[src/rtl/p4_router_egress_sched.sv]
// Packet-atomic weighted round-robin scheduler sharing one AXIS egress bus between NUM_INPUTS queues.
// Optional per-input packet counters are compiled in when P4_ROUTER_EGR_SCHED_CNT_EN is defined.
`timescale 1ns/1ps
module p4_router_egress_sched #(
  parameter int NUM_INPUTS   = 4,
  parameter int WEIGHT_WIDTH = 8,
  parameter int CNT_WIDTH    = 32,
  parameter int DATA_BYTES   = 8,
  parameter int USER_WIDTH   = 4,
  parameter int ID_WIDTH     = 4,
  parameter int DEST_WIDTH   = 4,
  localparam int IDX_W       = (NUM_INPUTS > 1) ? $clog2(NUM_INPUTS) : 1,
  localparam int DATA_W      = DATA_BYTES * 8
) (
  input  logic                                     clk,
  input  logic                                     rst_n,
  input  logic [NUM_INPUTS-1:0][DATA_W-1:0]        axis_in_tdata,
  input  logic [NUM_INPUTS-1:0][DATA_BYTES-1:0]    axis_in_tkeep,
  input  logic [NUM_INPUTS-1:0][DATA_BYTES-1:0]    axis_in_tstrb,
  input  logic [NUM_INPUTS-1:0]                    axis_in_tlast,
  input  logic [NUM_INPUTS-1:0][ID_WIDTH-1:0]      axis_in_tid,
  input  logic [NUM_INPUTS-1:0][DEST_WIDTH-1:0]    axis_in_tdest,
  input  logic [NUM_INPUTS-1:0][USER_WIDTH-1:0]    axis_in_tuser,
  input  logic [NUM_INPUTS-1:0]                    axis_in_tvalid,
  output logic [NUM_INPUTS-1:0]                    axis_in_tready,
  output logic [DATA_W-1:0]                        axis_out_tdata,
  output logic [DATA_BYTES-1:0]                    axis_out_tkeep,
  output logic [DATA_BYTES-1:0]                    axis_out_tstrb,
  output logic                                     axis_out_tlast,
  output logic [ID_WIDTH-1:0]                      axis_out_tid,
  output logic [DEST_WIDTH-1:0]                    axis_out_tdest,
  output logic [USER_WIDTH-1:0]                    axis_out_tuser,
  output logic                                     axis_out_tvalid,
  input  logic                                     axis_out_tready,
  input  logic [NUM_INPUTS-1:0]                    in_enable,
  input  logic [NUM_INPUTS-1:0][WEIGHT_WIDTH-1:0]  weights,
  output logic [IDX_W-1:0]                         grant_idx,
  output logic                                     busy
`ifdef P4_ROUTER_EGR_SCHED_CNT_EN
  ,
  output logic [NUM_INPUTS-1:0][CNT_WIDTH-1:0]     pkt_cnt,
  input  logic [NUM_INPUTS-1:0]                    pkt_cnt_clear
`endif
);

  typedef enum logic {IDLE, XFER} state_t;

  localparam logic [IDX_W:0] NUM_W = (IDX_W + 1)'(NUM_INPUTS);

  state_t                                  state_q, state_d;
  logic [IDX_W-1:0]                        rr_ptr_q, rr_ptr_d;
  logic [IDX_W-1:0]                        grant_q, grant_d;
  logic [NUM_INPUTS-1:0][WEIGHT_WIDTH-1:0] credit_q, credit_d;
  logic [NUM_INPUTS-1:0]                   candidate, eligible;
  logic                                    any_elig;
  logic [IDX_W-1:0]                        pick;
  logic [IDX_W:0]                          idx_sum;
  logic                                    last_hs;

  // A zero weight still earns one packet per round; max(w,1) never exceeds 2^W-1.
  function automatic logic [WEIGHT_WIDTH-1:0] reload_val(input logic [WEIGHT_WIDTH-1:0] w);
    return (w == '0) ? WEIGHT_WIDTH'(1) : w;
  endfunction

  function automatic logic [WEIGHT_WIDTH-1:0] dec_floor(input logic [WEIGHT_WIDTH-1:0] c);
    return (c == '0) ? c : c - 1'b1;
  endfunction

  always_comb begin
    candidate = axis_in_tvalid & in_enable;
    for (int i = 0; i < NUM_INPUTS; i++) begin
      eligible[i] = candidate[i] & (credit_q[i] != '0);
    end
  end

  // First eligible input at or after rr_ptr, wrapping modulo NUM_INPUTS.
  always_comb begin
    any_elig = 1'b0;
    pick     = '0;
    idx_sum  = '0;
    for (int k = 0; k < NUM_INPUTS; k++) begin
      idx_sum = {1'b0, rr_ptr_q} + (IDX_W + 1)'(k);
      if (idx_sum >= NUM_W) idx_sum = idx_sum - NUM_W;
      if (!any_elig && eligible[idx_sum[IDX_W-1:0]]) begin
        any_elig = 1'b1;
        pick     = idx_sum[IDX_W-1:0];
      end
    end
  end

  always_comb begin
    axis_out_tdata  = axis_in_tdata[grant_q];
    axis_out_tkeep  = axis_in_tkeep[grant_q];
    axis_out_tstrb  = axis_in_tstrb[grant_q];
    axis_out_tlast  = axis_in_tlast[grant_q];
    axis_out_tid    = axis_in_tid[grant_q];
    axis_out_tdest  = axis_in_tdest[grant_q];
    axis_out_tuser  = axis_in_tuser[grant_q];
    axis_out_tvalid = (state_q == XFER) & axis_in_tvalid[grant_q];
    axis_in_tready  = '0;
    if (state_q == XFER) axis_in_tready[grant_q] = axis_out_tready;
  end

  assign last_hs   = axis_out_tvalid & axis_out_tready & axis_out_tlast;
  assign busy      = (state_q == XFER);
  assign grant_idx = grant_q;

  always_comb begin
    state_d  = state_q;
    rr_ptr_d = rr_ptr_q;
    grant_d  = grant_q;
    credit_d = credit_q;
    case (state_q)
      IDLE: begin
        if (any_elig) begin
          grant_d        = pick;
          credit_d[pick] = dec_floor(credit_q[pick]);
          rr_ptr_d       = (pick == IDX_W'(NUM_INPUTS - 1)) ? '0 : pick + 1'b1;
          state_d        = XFER;
        end else if (|candidate) begin
          // Round exhausted: refill every input, arbitration resumes next cycle.
          for (int i = 0; i < NUM_INPUTS; i++) begin
            credit_d[i] = reload_val(weights[i]);
          end
        end
      end
      XFER: begin
        if (last_hs) state_d = IDLE;
      end
      default: state_d = IDLE;
    endcase
  end

  always_ff @(posedge clk or negedge rst_n) begin
    if (!rst_n) begin
      state_q  <= IDLE;
      rr_ptr_q <= '0;
      grant_q  <= '0;
      credit_q <= '0;
    end else begin
      state_q  <= state_d;
      rr_ptr_q <= rr_ptr_d;
      grant_q  <= grant_d;
      credit_q <= credit_d;
    end
  end

`ifdef P4_ROUTER_EGR_SCHED_CNT_EN
  logic [NUM_INPUTS-1:0][CNT_WIDTH-1:0] pkt_cnt_q, pkt_cnt_d;

  // Clear has priority over a same-cycle tlast; counts stick at all-ones.
  always_comb begin
    pkt_cnt_d = pkt_cnt_q;
    for (int i = 0; i < NUM_INPUTS; i++) begin
      if (pkt_cnt_clear[i]) begin
        pkt_cnt_d[i] = '0;
      end else if (last_hs && (grant_q == IDX_W'(i)) && (pkt_cnt_q[i] != '1)) begin
        pkt_cnt_d[i] = pkt_cnt_q[i] + 1'b1;
      end
    end
  end

  always_ff @(posedge clk or negedge rst_n) begin
    if (!rst_n) pkt_cnt_q <= '0;
    else        pkt_cnt_q <= pkt_cnt_d;
  end

  assign pkt_cnt = pkt_cnt_q;
`endif

endmodule

[config.mk]
export PLATFORM = asap7
export DESIGN_NAME = p4_router_egress_sched
export DESIGN_NICKNAME = d
export VERILOG_FILES = /design/src/rtl/p4_router_egress_sched.sv
export SDC_FILE = /design/constraint.sdc
export NUM_CORES = 1
export LEC_CHECK = 0
export BUFFER_PORTS_ARGS = -buffer_cell BUFx2_ASAP7_75t_R
export CAP_MARGIN = 20
export CORE_ASPECT_RATIO = 0.8
export CORE_MARGIN = 1.5
export CORE_UTILIZATION = 46
export CORNER = BC
export CTS_BUF_LIST = BUFx8_ASAP7_75t_R
export DETAILED_ROUTE_END_ITERATION = 10
export PLACE_DENSITY = 0.84
export SLEW_MARGIN = 10
export SYNTH_ARGS = -nofsm -noshare
export SYNTH_HDL_FRONTEND = slang
export SYNTH_SLANG_ARGS = --single-unit
[constraint.sdc]
# times in ps, capacitances in fF
create_clock -name clk -period 332 [get_ports clk]
set_clock_uncertainty 5 [all_clocks]
set_input_delay 16.6 -clock clk [delete_from_list [all_inputs] [get_ports clk]]
set_output_delay 16.6 -clock clk [all_outputs]
set_load 0.5 [all_outputs]
## Word level (Yosys, flattened, before mapping)

Cells that the tools add are included.

- Register bits after elaboration: 37
- Input port bits: 415
- Output and inout port bits: 101
- Logic and storage cells: 115

- Add/sub/neg operators: 9
- $lt $le $gt $ge: 12
- Equal/unequal tests: 1
- Multiplexer cells: 55
- Bitwise gates (word level): 10
- Reductions and logical operators: 21

Operators by type and width:

| operator | count |
|---|---|
| 64-bit binary-select mux with 2-bit select | 1 |
| 8-bit two-way mux | 9 |
| 32-bit two-way mux | 2 |
| 64-bit two-way mux | 1 |
| 8-bit binary-select mux with 2-bit select | 3 |
| 8-bit logical NOT | 5 |
| 32-bit bitwise mux | 1 |
| 8-bit nonzero test | 4 |
| 4-bit binary-select mux with 2-bit select | 3 |
| 2-bit by 3-bit less-than comparator with 1-bit output (second input constant) | 6 |
| 2-bit two-way mux | 9 |
| 8-bit demux with 2-bit select | 1 |
| 4-bit two-way mux | 4 |
| 1-bit two-way mux | 13 |
| 1-bit binary-select mux with 2-bit select | 6 |
| 3-bit >= comparator (second input constant) | 3 |
| 4-bit AND | 2 |
| 2-bit by 1-bit subtractor with 2-bit output (second input constant) | 4 |
| 8-bit by 1-bit subtractor with 8-bit output (second input constant) | 1 |
| 1-bit AND | 7 |
| 2-bit by 2-bit adder with 3-bit output (second input constant) | 2 |
| 1-bit logical AND | 5 |
| 2-bit by 1-bit >= comparator with 1-bit output (second input constant) | 2 |
| 2-bit AND reduction | 2 |
| 10 further kinds | 12 |

## Logic depth before layout (Yosys ltp)

Gate-level depths: netlist (run 1).

- Word-level depth: 20
- Gate-level depth with buffers: 12
- Depth with buffers taken out: 9

## Worst setup path before layout (run 1)

OpenSTA, ideal clock, no wires.

- Kind: register to register
- From: reg credit_q[7] in the netlist's numbering
- To: reg credit_q[4] in the netlist's numbering
- Library setup time: 15.4 ps
- Arrival time: 295.6 ps
- Data required time: 311.6 ps
- Slack: 16.0 ps
- Stages on the path, launching flop included: 12
- Buffers on the path: 2
- Period minus slack after synthesis: 316.0 ps
- Path through: DFFASRHQNx1 -> AND4x1 -> AOI211x1 -> AO221x1 -> BUFx2 -> BUFx3 -> OA21x2 -> OR4x1 -> AND4x1 -> OA211x2 -> OR3x1 -> AOI22x1

- Word-level cells in the longest chain between the ends: 20
- Elaborated cells on any way between the ends: 38
- Those cells by class: add/sub: 1; order compare: 2; mux: 23; bitwise: 1; reduce/logical: 11

Ends and longest elaborated chain:

| element | RTL line | source |
|---|---|---|
| start, declared | 53 | `logic [NUM_INPUTS-1:0][WEIGHT_WIDTH-1:0] credit_q, credit_d;` |
| start signal, assigned | 144 | `credit_q <= credit_d;` |
| 8-bit nonzero test | 72 | `eligible[i] = candidate[i] & (credit_q[i] != '0);` |
| 1-bit AND | 72 |  |
| 1-bit binary-select mux with 2-bit select | 84 | `if (!any_elig && eligible[idx_sum[IDX_W-1:0]]) begin` |
| 1-bit two-way mux (implied by the code) | 84 |  |
| 1-bit two-way mux | 84 |  |
| 1-bit logical NOT | 84 |  |
| 1-bit logical AND | 84 |  |
| 1-bit two-way mux | 84 |  |
| [4 not listed] | - |  |
| 1-bit logical AND | 84 |  |
| 2-bit two-way mux | 84 |  |
| 8-bit binary-select mux with 2-bit select (tied with other cells) | 117 | `credit_d[pick] = dec_floor(credit_q[pick]);` |
| 8-bit two-way mux (implied by the code) or 1-bit logical AND (tied branches) | 117 |  |
| 8-bit by 1-bit subtractor with 8-bit output (tied with other cells) | 66 | `return (c == '0) ? c : c - 1'b1;` |
| 8-bit two-way mux or 8-bit demux with 2-bit select (tied branches) | 66, 117 |  |
| 32-bit bitwise mux | 117 |  |
| 32-bit two-way mux | 115 | `if (any_elig) begin` |

Parallel ways exist; a longest one is shown, timed or not. The select of a mux whose other input is x is not followed.
A chain may end at the register's enable or synchronous reset.

## Worst setup path after layout (run 1)

- From: reg credit_q[27] in the netlist's numbering
- To: reg credit_q[16] in the netlist's numbering

Same word-level chain as after synthesis.

==> qor.yml, run 1 <==
setup_path:
  slowest_delay_ps: 49
  arrival_ps: 358
  path_cells: "AND4x1 > AO21x1 > AOI221x1 > BUFx3 > NAND2x2 > AOI221x1 > AO21x1 > OR5x1 > AO32x1 > AO22x2"
  r2r_start: "credit_q[27]"
  reg2regPathDepth: 10
  worstPathMaxFanout: 17
  end_kind: "flip-flop"
  cp-start-kind: "flip-flop"
  r2r_end: "credit_q[16]"
  r2r_slack_ps: 2
  critical_path_required_ps: 360
  slowest_stage: "DFFASRHQNx1"
  path_buf_inv: 1
  path_class: "reg -> reg"
  crit_family: "compound AO/OA/AOI/OAI gates"
logic_synthesis:
  synthDistinctLibCells: 36
  yosysTopAreaCell: "AO21x1"
  synth_top_area_share_pct: 19.4
  synthTopCellsByArea: "AO21x1, AND2x2, DFFASRHQNx1"
  avgSynthCellArea_sq_um: 0.102
  ys_ff_latch: 37
  synth-seq-area-share_pct: 13.8
  syn_area_sq_um: 102
  synth.most_common_cell: "AO21x1"
  synth_cells: 995
  synth-main-ff-cell: "DFFASRHQNx1"
  netlist_top_cells_count: "AO21x1, AND2x2, OA21x2"
  yosysWarnings: 1
  async_flop_share_pct: 100
placement:
  dp_hpwl_mm: 4.16
  io_buffers: 515
  place_congestion: 0.667
layout:
  drive_above_1_share_pct: 65.3
  antenna-diode-count: 0
  area_growth_pct: 40.1
  nets: 1925
grt:
  grt_overflow: 0
  grtUsageTotal_pct: 17.3
  grt_max_degree: 131
  grt_pass1_wl_mm: 6.78
  grt_pass1_vias: 11200
clock_tree:
  numCtsBuffers: 5
  clk_path_buf_depth: 2
  cts_tree: "done"
  cts.clk_slew.worst_paths_ps: 14
  worstSkewPairLatency_ps: 38
  htree_levels: 2
  clockRootBuffer: "BUFx8"
  cts_sinks: 37
routing:
  wl_m2_mm: 1.27
  antenna_left: 0
  wl_mm: 4.91
  drtIter0Drc: 448
  detail_route.first_pass.iterations: 4
  wl_m3_mm: 2.16
  drcViolationCount: 0
  vias: 12500
  wl_per_cell_um: 3.05
  vias_per_cell: 7.79
  wl_m4_um: 882
sta:
  fin_crit_sh_pct: 99.4
  setup_violations: 0
  fmaxAchievable_mhz: 3030
  hold-worst-slack_ps: -0.517
  tightest_slew_ps: 215
  drv_slew: 0
  finalCriticalPeriod_ps: 330
  finalHoldViolCount: 1
  rsz0062_at_grt: "false"
  final.setup.tns_ps: 0
  slew_headroom_pct: 32.8
floorplanning:
  die-area_sq_um: 320
  io_pins: 516
  start_util_pct: 47.4
  core_area_sq_um: 215
  die_x_um: 19.6
  num_rows: 48
  die_h_um: 16.3
worst_hold_path:
  min_path_type: "in -> reg"
  min-delay-start: "weights[28]"
  min_to: "credit_q[28]"
  hold_path_depth: 3
run_status:
  run_status: "finished, violations left"
  violations: "hold timing"
pwr:
  peakVddDrop_uv: 11700
  power.density_nw_per_um2: 21400
  leakagePower_nw: 92.8
flow_run:
  maxCapViolations: 0
## state kept, by name, indices dropped and copies added (netlist names)
| signal | count |
|---|---|
| busy | 1 |
| credit_q | 32 |
| grant_idx | 2 |
| rr_ptr_q | 2 |
## worst reg2reg max path: stages (launching register included)
cell         delay [ps]
DFFASRHQNx1          49
AND4x1               32
AO21x1               21
AOI221x1             22
BUFx3                28
NAND2x2              32
AOI221x1             23
AO21x1               23
OR5x1                43
AO32x1               28
AO22x2               19
## routing by layer
layer | part of all wire [%] | vias up | track usage (%)
M5 | 12 | 8 | 10.9
M2 | 26 | 6198 | 30.9
M6 | 0.22 | 6 | 0.408
M1 | - | 4507 | -
M3 | 44 | 1374 | 33.6
M4 | 18 | 423 | 9.73
M7 | 0 | - | 0
## layout make-up
class	count	area [sq um]
clock buffers	6	1.05
clock inverters	2	0.160
fillers	1216	72.1
inverters	44	1.97
multi-input cells	828	79.6
flip-flops and latches	37	14.0
well taps	96	2.80
tie cells	37	1.62
repair buffers	557	41.5
## logic make-up (layout without fill, tap and decap cells)
logic type / count (synthesis) / in the layout / synth area share [%]
AO/OA/AOI/OAI: 417 / 417 / 41.7
XOR/XNOR: 1 / 1 / 0.157
buffers and inverters: 129 / 609 / 8.08
flip-flops: 37 / 37 / 13.8
other: 1 / 37 / 0.0429
AND/OR/NAND/NOR: 410 / 410 / 36.3
## per-stage QoR
step	power, mW	cell area [sq um]	setup WS [ps]	utilization, %	instances
after floorplan	2.18	103	16.0	-	1031
after global placement	2.85	141	17.7	65.6	1590
after detailed placement	2.86	141	13.3	65.6	1590
after CTS	3.02	142	10.7	66.3	1604
after global routing	3.13	143	0.739	66.4	1607
final	3.05	143	1.98	66.4	1607
## how the worst max path moves through the flow
stage	startpoint	endpoint	cells past startpoint
5_1_grt	credit_q[27]	credit_q[16]	10
6_report	credit_q[27]	credit_q[16]	10
3_3_place_gp	credit_q[4]	credit_q[6]	10
2_1_floorplan	credit_q[7]	credit_q[4]	11
4_1_cts	credit_q[4]	credit_q[6]	10
3_5_place_dp	credit_q[4]	credit_q[6]	10
## layout by cell type, fill, tap and decap left out, types with 3 or more instances in the layout
cell and count:
OR3x1 15, BUFx2 521, BUFx3 29, AO221x1 15
AOI221x1 9, NAND2x1 16, OAI21x1 3, AND3x1 30
TIEHIx1 37, INVx1 42, AOI21x1 15, OR4x1 19
DFFASRHQNx1 37, AND4x1 18, AO32x1 22, OA211x2 3
AO21x1 226, AO31x2 3, BUFx6f 7, AO22x2 3
NOR2x1 9, AND2x2 201, OR2x2 93, BUFx8 6
OA21x2 110, AOI22x1 3
## what timing repair did
| action | in CTS | in global routing |
|---|---|---|
| gates resized for setup | 0 | 0 |
| hold buffers | 6 | 0 |
| setup endpoints to repair | 0 | 1 |
| setup buffers | 0 | 3 |
| endpoints found under the hold margin | 22 | 0 |
## report_power, final
group / total [mW] / switching [mW] / internal, mW
sequential: 0.347 / 0.0717 / 0.275
combinational: 2.55 / 1.13 / 1.42
clock: 0.150 / 0.0652 / 0.0850
Power figures use the tool's default switching activity.
==> inputs of run 2 (changes only) <==
CORE_UTILIZATION = 42   (was 46)
PLACE_DENSITY = 0.81   (was 0.84)
SETUP_SLACK_MARGIN = 5.0   (was unset)
clock period = 280 ps   (was 332 ps; I/O delays follow)
==> run 2 against run 1 <==
- the flow finishes with violations (hold timing, setup timing)
- global-route usage fell by 2.3 points
- first-iteration DRC count fell by 13%
- final cell count up 5.0%
- setup slack lost 39 ps
- maximum frequency up 4.1%
- total power rose by 22%
- non-clock buffer count is 73 higher
==> qor.yml, run 2 (same netlist as run 1, synthesis figures left out) <==
sta:
  setup_slack_ps: -37.1
  finalCriticalPeriod_ps: 317
  fin_crit_sh_pct: 113
  finalHoldViolCount: 1
  tightest_slew_ps: 132
  hold-worst-slack_ps: -0.828
  setup_violations: 32
  drv_slew: 0
  rsz0062_at_grt: "true"
  fmaxAchievable_mhz: 3150
  slew_headroom_pct: 58.8
pwr:
  peakVddDrop_uv: 8950
  power.density_nw_per_um2: 24800
  leakagePower_nw: 100
layout:
  regMostFlops: "credit_q"
  drive_above_1_share_pct: 67.7
  antenna-diode-count: 0
  regArea_sq_um: 14.0
  design_area_sq_um: 150
  multi_input_area_sq_um: 80.2
  nets: 1999
  final_common_cell: "BUFx2"
  fill_cells: 1261
  postLayoutCoreUtil_pct: 62.8
  largest_reg_flops: 32
  area_growth_pct: 47.6
  most-common-layout-cells: "BUFx2, AO21x1, AND2x2"
floorplanning:
  die_h_um: 16.9
  num_rows: 51
  die_x_um: 20.4
  io_pins: 516
  start_util_pct: 42.6
  die-area_sq_um: 346
  core_area_sq_um: 239
routing:
  vias: 12700
  wl_per_cell_um: 2.79
  drtIter0Drc: 392
  antenna_left: 0
  drcViolationCount: 0
  detail_route.first_pass.iterations: 4
  vias_per_cell: 7.56
  wl_mm: 4.70
setup_path:
  cp-start-kind: "flip-flop"
  crit_family: "compound AO/OA/AOI/OAI gates"
  worstPathMaxFanout: 9
  slowest_delay_ps: 44
  crit_start: "credit_q[4]"
  path_buf_inv: 1
  cp_common_cell: "AO221x1"
  arrival_ps: 336
  critical_path_required_ps: 299
  path_class: "reg -> reg"
  r2r_start: "credit_q[4]"
  path_cells: "AND4x2 > AOI211x1 > AO221x2 > BUFx4f > OA21x2 > AO221x1 > AND4x1 > AND5x2 > AOI21x1 > AO221x1"
  slowest_stage: "DFFASRHQNx1"
  r2r_slack_ps: -37
  end_kind: "flip-flop"
run_status:
  run_status: "finished, violations left"
  violations: "hold timing, setup timing"
grt:
  grtUsageTotal_pct: 15.1
  grt_max_degree: 75
  grt_pass1_wl_mm: 6.48
  grt_pass1_vias: 11100
  grt_overflow: 0
clock_tree:
  cts_tree: "done"
  clockRootBuffer: "BUFx8"
  clk_path_buf_depth: 2
  cts.clk_slew.worst_paths_ps: 14
  cts_sinks: 37
  htree_levels: 2
  numCtsBuffers: 5
  worstSkewPairLatency_ps: 37
placement:
  place_area_sq_um: 146
  place_congestion: 0.671
  dp_hpwl_mm: 3.92
  io_buffers: 515
worst_hold_path:
  min_path_type: "in -> reg"
  min-delay-start: "weights[19]"
flow_run:
  maxCapViolations: 0
## run 2: layout make-up
cell class / count / share of cell area (%)
sequential: 37 / 9.33
timing repair buffer: 630 / 32.3
inverter: 44 / 1.31
tap: 102 / 1.98
tie: 37 / 1.08
clock buffer: 5 / 0.582
clock inverter: 3 / 0.136
multi-input combinational: 829 / 53.3
## run 2: per-stage QoR
stage	instances	worst slack, ps	power [mW]	hold slack [ps]	setup TNS (ps)
2_1_floorplan	1031	-28.7	2.59	-7.90	-617
3_3_place_gp	1651	-25.3	3.43	28.3	-608
3_5_place_dp	1651	-29.3	3.46	28.7	-711
4_1_cts	1673	-28.7	3.64	0.0950	-702
5_1_grt	1687	-40.1	3.83	0.108	-1008
6_report	1687	-37.1	3.72	-0.828	-884
## run 2: tightest hold or removal path, stage by stage
cell and delay [ps]:
BUFx2 12, AO32x1 16, AO21x1 13
## run 2: timing repair
action / 4_1_cts / 5_1_grt
endpoints found under the hold margin: 40 / 3
hold buffers: 12 / 3
gates resized for setup: 7 / 14
endpoints found under the setup margin: 32 / 41
pin swaps: 16 / 16
cloned: 1 / 4
setup buffers: 1 / 7
## run 2: final timing paths
kind / endpoint / cells after the start
hold reg to reg: credit_q[2] / 2
setup / recovery: credit_q[5] / 10
setup reg to reg: credit_q[5] / 10
max in group asynchronous: credit_q[4] / 2
min in group asynchronous: credit_q[21] / 2
hold / removal: credit_q[19] / 3
## run 2: routing by layer
metal	track usage (%)	wire, um
M7	0	0
M6	0	5
M4	8.30	933
M2	31.7	1370
M5	7.60	479
M3	26.9	1920
## run 2: report_power, final
part	total (mW)	internal [mW]	switching, mW
Combinational	3.17	1.82	1.36
Clock	0.161	0.0856	0.0758
Sequential	0.389	0.327	0.0620
==> inputs of run 3 (changes only) <==
PLACE_DENSITY = 0.92   (was 0.81)
RECOVER_POWER = 50   (was unset)
==> run 3 against run 2 <==
- the run ends with setup timing unresolved
- combinational power is 4% higher
- routed wire length rose by 9.7%
- setup slack worse by 10 ps
- critical path type unchanged
==> qor.yml, run 3 (same netlist as run 1, synthesis figures left out) <==
floorplanning:
  die_x_um: 20.4
  io_pins: 516
  num_rows: 51
  core_area_sq_um: 239
  start_util_pct: 42.6
  die-area_sq_um: 346
  die_h_um: 16.9
setup_path:
  path_buf_inv: 3
  r2r_end: "credit_q[5]"
  r2r_slack_ps: -48
  crit_start: "credit_q[30]"
  cp-start-kind: "flip-flop"
  crit_family: "compound AO/OA/AOI/OAI gates"
  worstPathMaxFanout: 6
  path_cells: "AND4x2 > AO21x2 > AOI221x1 > BUFx3 > BUFx6f > NAND2x2 > AOI221x1 > BUFx3 > AOI21x1 > AND5x2 > AOI21x1 > AO221x1"
  arrival_ps: 355
  critical_path_required_ps: 308
  path_class: "reg -> reg"
  end_kind: "flip-flop"
  slowest_stage: "DFFASRHQNx1"
  cp_num_cells: 12
  slowest_delay_ps: 44
  r2r_start: "credit_q[30]"
  worstSetupEndpoint: "credit_q[5]"
  reg2regPathDepth: 12
grt:
  grtUsagem3_pct: 31.3
  grt_overflow: 0
  grt_pass1_vias: 11700
  grt_max_degree: 98
  grtUsageTotal_pct: 16.5
  busiest_layer: "M3"
  m4_usage_pct: 8.69
  grt_use_m2_pct: 30.9
  grt_pass1_wl_mm: 6.94
placement:
  place_congestion: 0.666
  io_buffers: 515
  dp_hpwl_mm: 4.30
  dpl_worst_slack_ps: -32.0
pwr:
  peakVddDrop_uv: 7370
  sw_frac_of_total_pct: 40.8
  leakagePower_nw: 100
  power.net_switching_mw: 1.57
  p_comb_share_pct: 85.5
  finalPower_mw: 3.86
  power.internal_mw: 2.28
  p_clk_share_pct: 4.3
  power.density_nw_per_um2: 25500
  p_seq_share_pct: 10.1
routing:
  antenna_left: 0
  wl_mm: 5.16
  drcViolationCount: 0
  vias_per_cell: 7.80
  wl_per_cell_um: 3.04
  vias: 13200
  detail_route.first_pass.iterations: 6
  drtIter0Drc: 450
layout:
  drive_above_1_share_pct: 67.8
  area_growth_pct: 48.2
  regMostFlops: "credit_q"
  nets: 2008
  largest_reg_flops: 32
  fill_cells: 1184
  antenna-diode-count: 0
  final_common_cell: "BUFx2"
  most-common-layout-cells: "BUFx2, AO21x1, AND2x2"
sta:
  slew_headroom_pct: 13.1
  fin_crit_sh_pct: 117
  fmaxAchievable_mhz: 3050
  finalCriticalPeriod_ps: 328
  finalHoldViolCount: 0
  drv_slew: 0
  setup_violations: 63
  tightest_slew_ps: 278
  rsz0062_at_grt: "true"
  setup_slack_ps: -47.5
clock_tree:
  clockRootBuffer: "BUFx8"
  numCtsBuffers: 5
  worstSkewPairLatency_ps: 37
  cts.clk_slew.worst_paths_ps: 13
  cts_sinks: 37
  htree_levels: 2
  cts_tree: "done"
  clk_path_buf_depth: 2
worst_hold_path:
  min_path_type: "in -> reg"
  hold_path_depth: 3
run_status:
  run_status: "finished, violations left"
  violations: "setup timing"
flow_run:
  maxCapViolations: 0
==> run 3: what timing repair did <==
item,in CTS,in global routing
setup buffers,5,13
endpoints found under the hold margin,44,0
resized for setup,6,10
endpoints found under the setup margin,32,57
pin swaps,8,11
hold buffers,15,0
cloned,1,0
==> run 3: metrics by stage <==
stage / cells / utilization [%] / hold WS, ps / cell area [sq um] / setup TNS (ps)
2_1_floorplan: 1031 / - / -7.90 / 104 / -617
3_3_place_gp: 1655 / 61.4 / 28.5 / 147 / -561
3_5_place_dp: 1655 / 61.4 / 28.8 / 147 / -718
4_1_cts: 1684 / 62.6 / 0.124 / 150 / -748
5_1_grt: 1696 / 63.1 / -0.362 / 151 / -1273
6_report: 1696 / 63.1 / 0.0233 / 151 / -1491
==> run 3: power by group through the flow <==
stage          Combinational, mW  Sequential [mW]  Clock (mW)
3_3_place_gp                3.13            0.392           0
5_1_grt                     3.38            0.394       0.170
2_1_floorplan               2.19            0.401           0
3_5_place_dp                3.16            0.394           0
6_report                    3.30            0.390       0.167
4_1_cts                     3.20            0.390       0.163
==> run 3: worst min path at each step <==
| stage | to | from |
|---|---|---|
| 2_1_floorplan | busy | rst_n |
| 3_3_place_gp | credit_q[1] | weights[1] |
| 3_5_place_dp | credit_q[1] | weights[1] |
| 6_report | credit_q[25] | weights[25] |
| 5_1_grt | credit_q[25] | weights[25] |
| 4_1_cts | credit_q[21] | weights[21] |
==> run 3: layout make-up <==
class	count	area (sq um)	area share (%)
Inverter	44	1.95	1.29
Clock inverter	3	0.219	0.145
Multi-Input combinational cell	828	80.0	53.0
Clock buffer	5	0.875	0.579
Sequential cell	37	14.0	9.29
Tap cell	102	2.97	1.97
Tie cell	37	1.62	1.07
Timing Repair Buffer	640	49.4	32.7
==> run 3: worst register-to-register path: cells and delay by family (launching register included) <==
kind | cells | stage delay, ps
buf+inv | 3 | 57
flops | 1 | 44
simple gates | 3 | 86
compound gates | 6 | 131
==> run 3: routing by layer <==
metal | vias to the layer above | wire length [um]
M1 | 4673 | -
M7 | - | 2
M6 | 2 | 12
M4 | 491 | 1020
M5 | 13 | 670
M3 | 1717 | 2180
M2 | 6338 | 1270
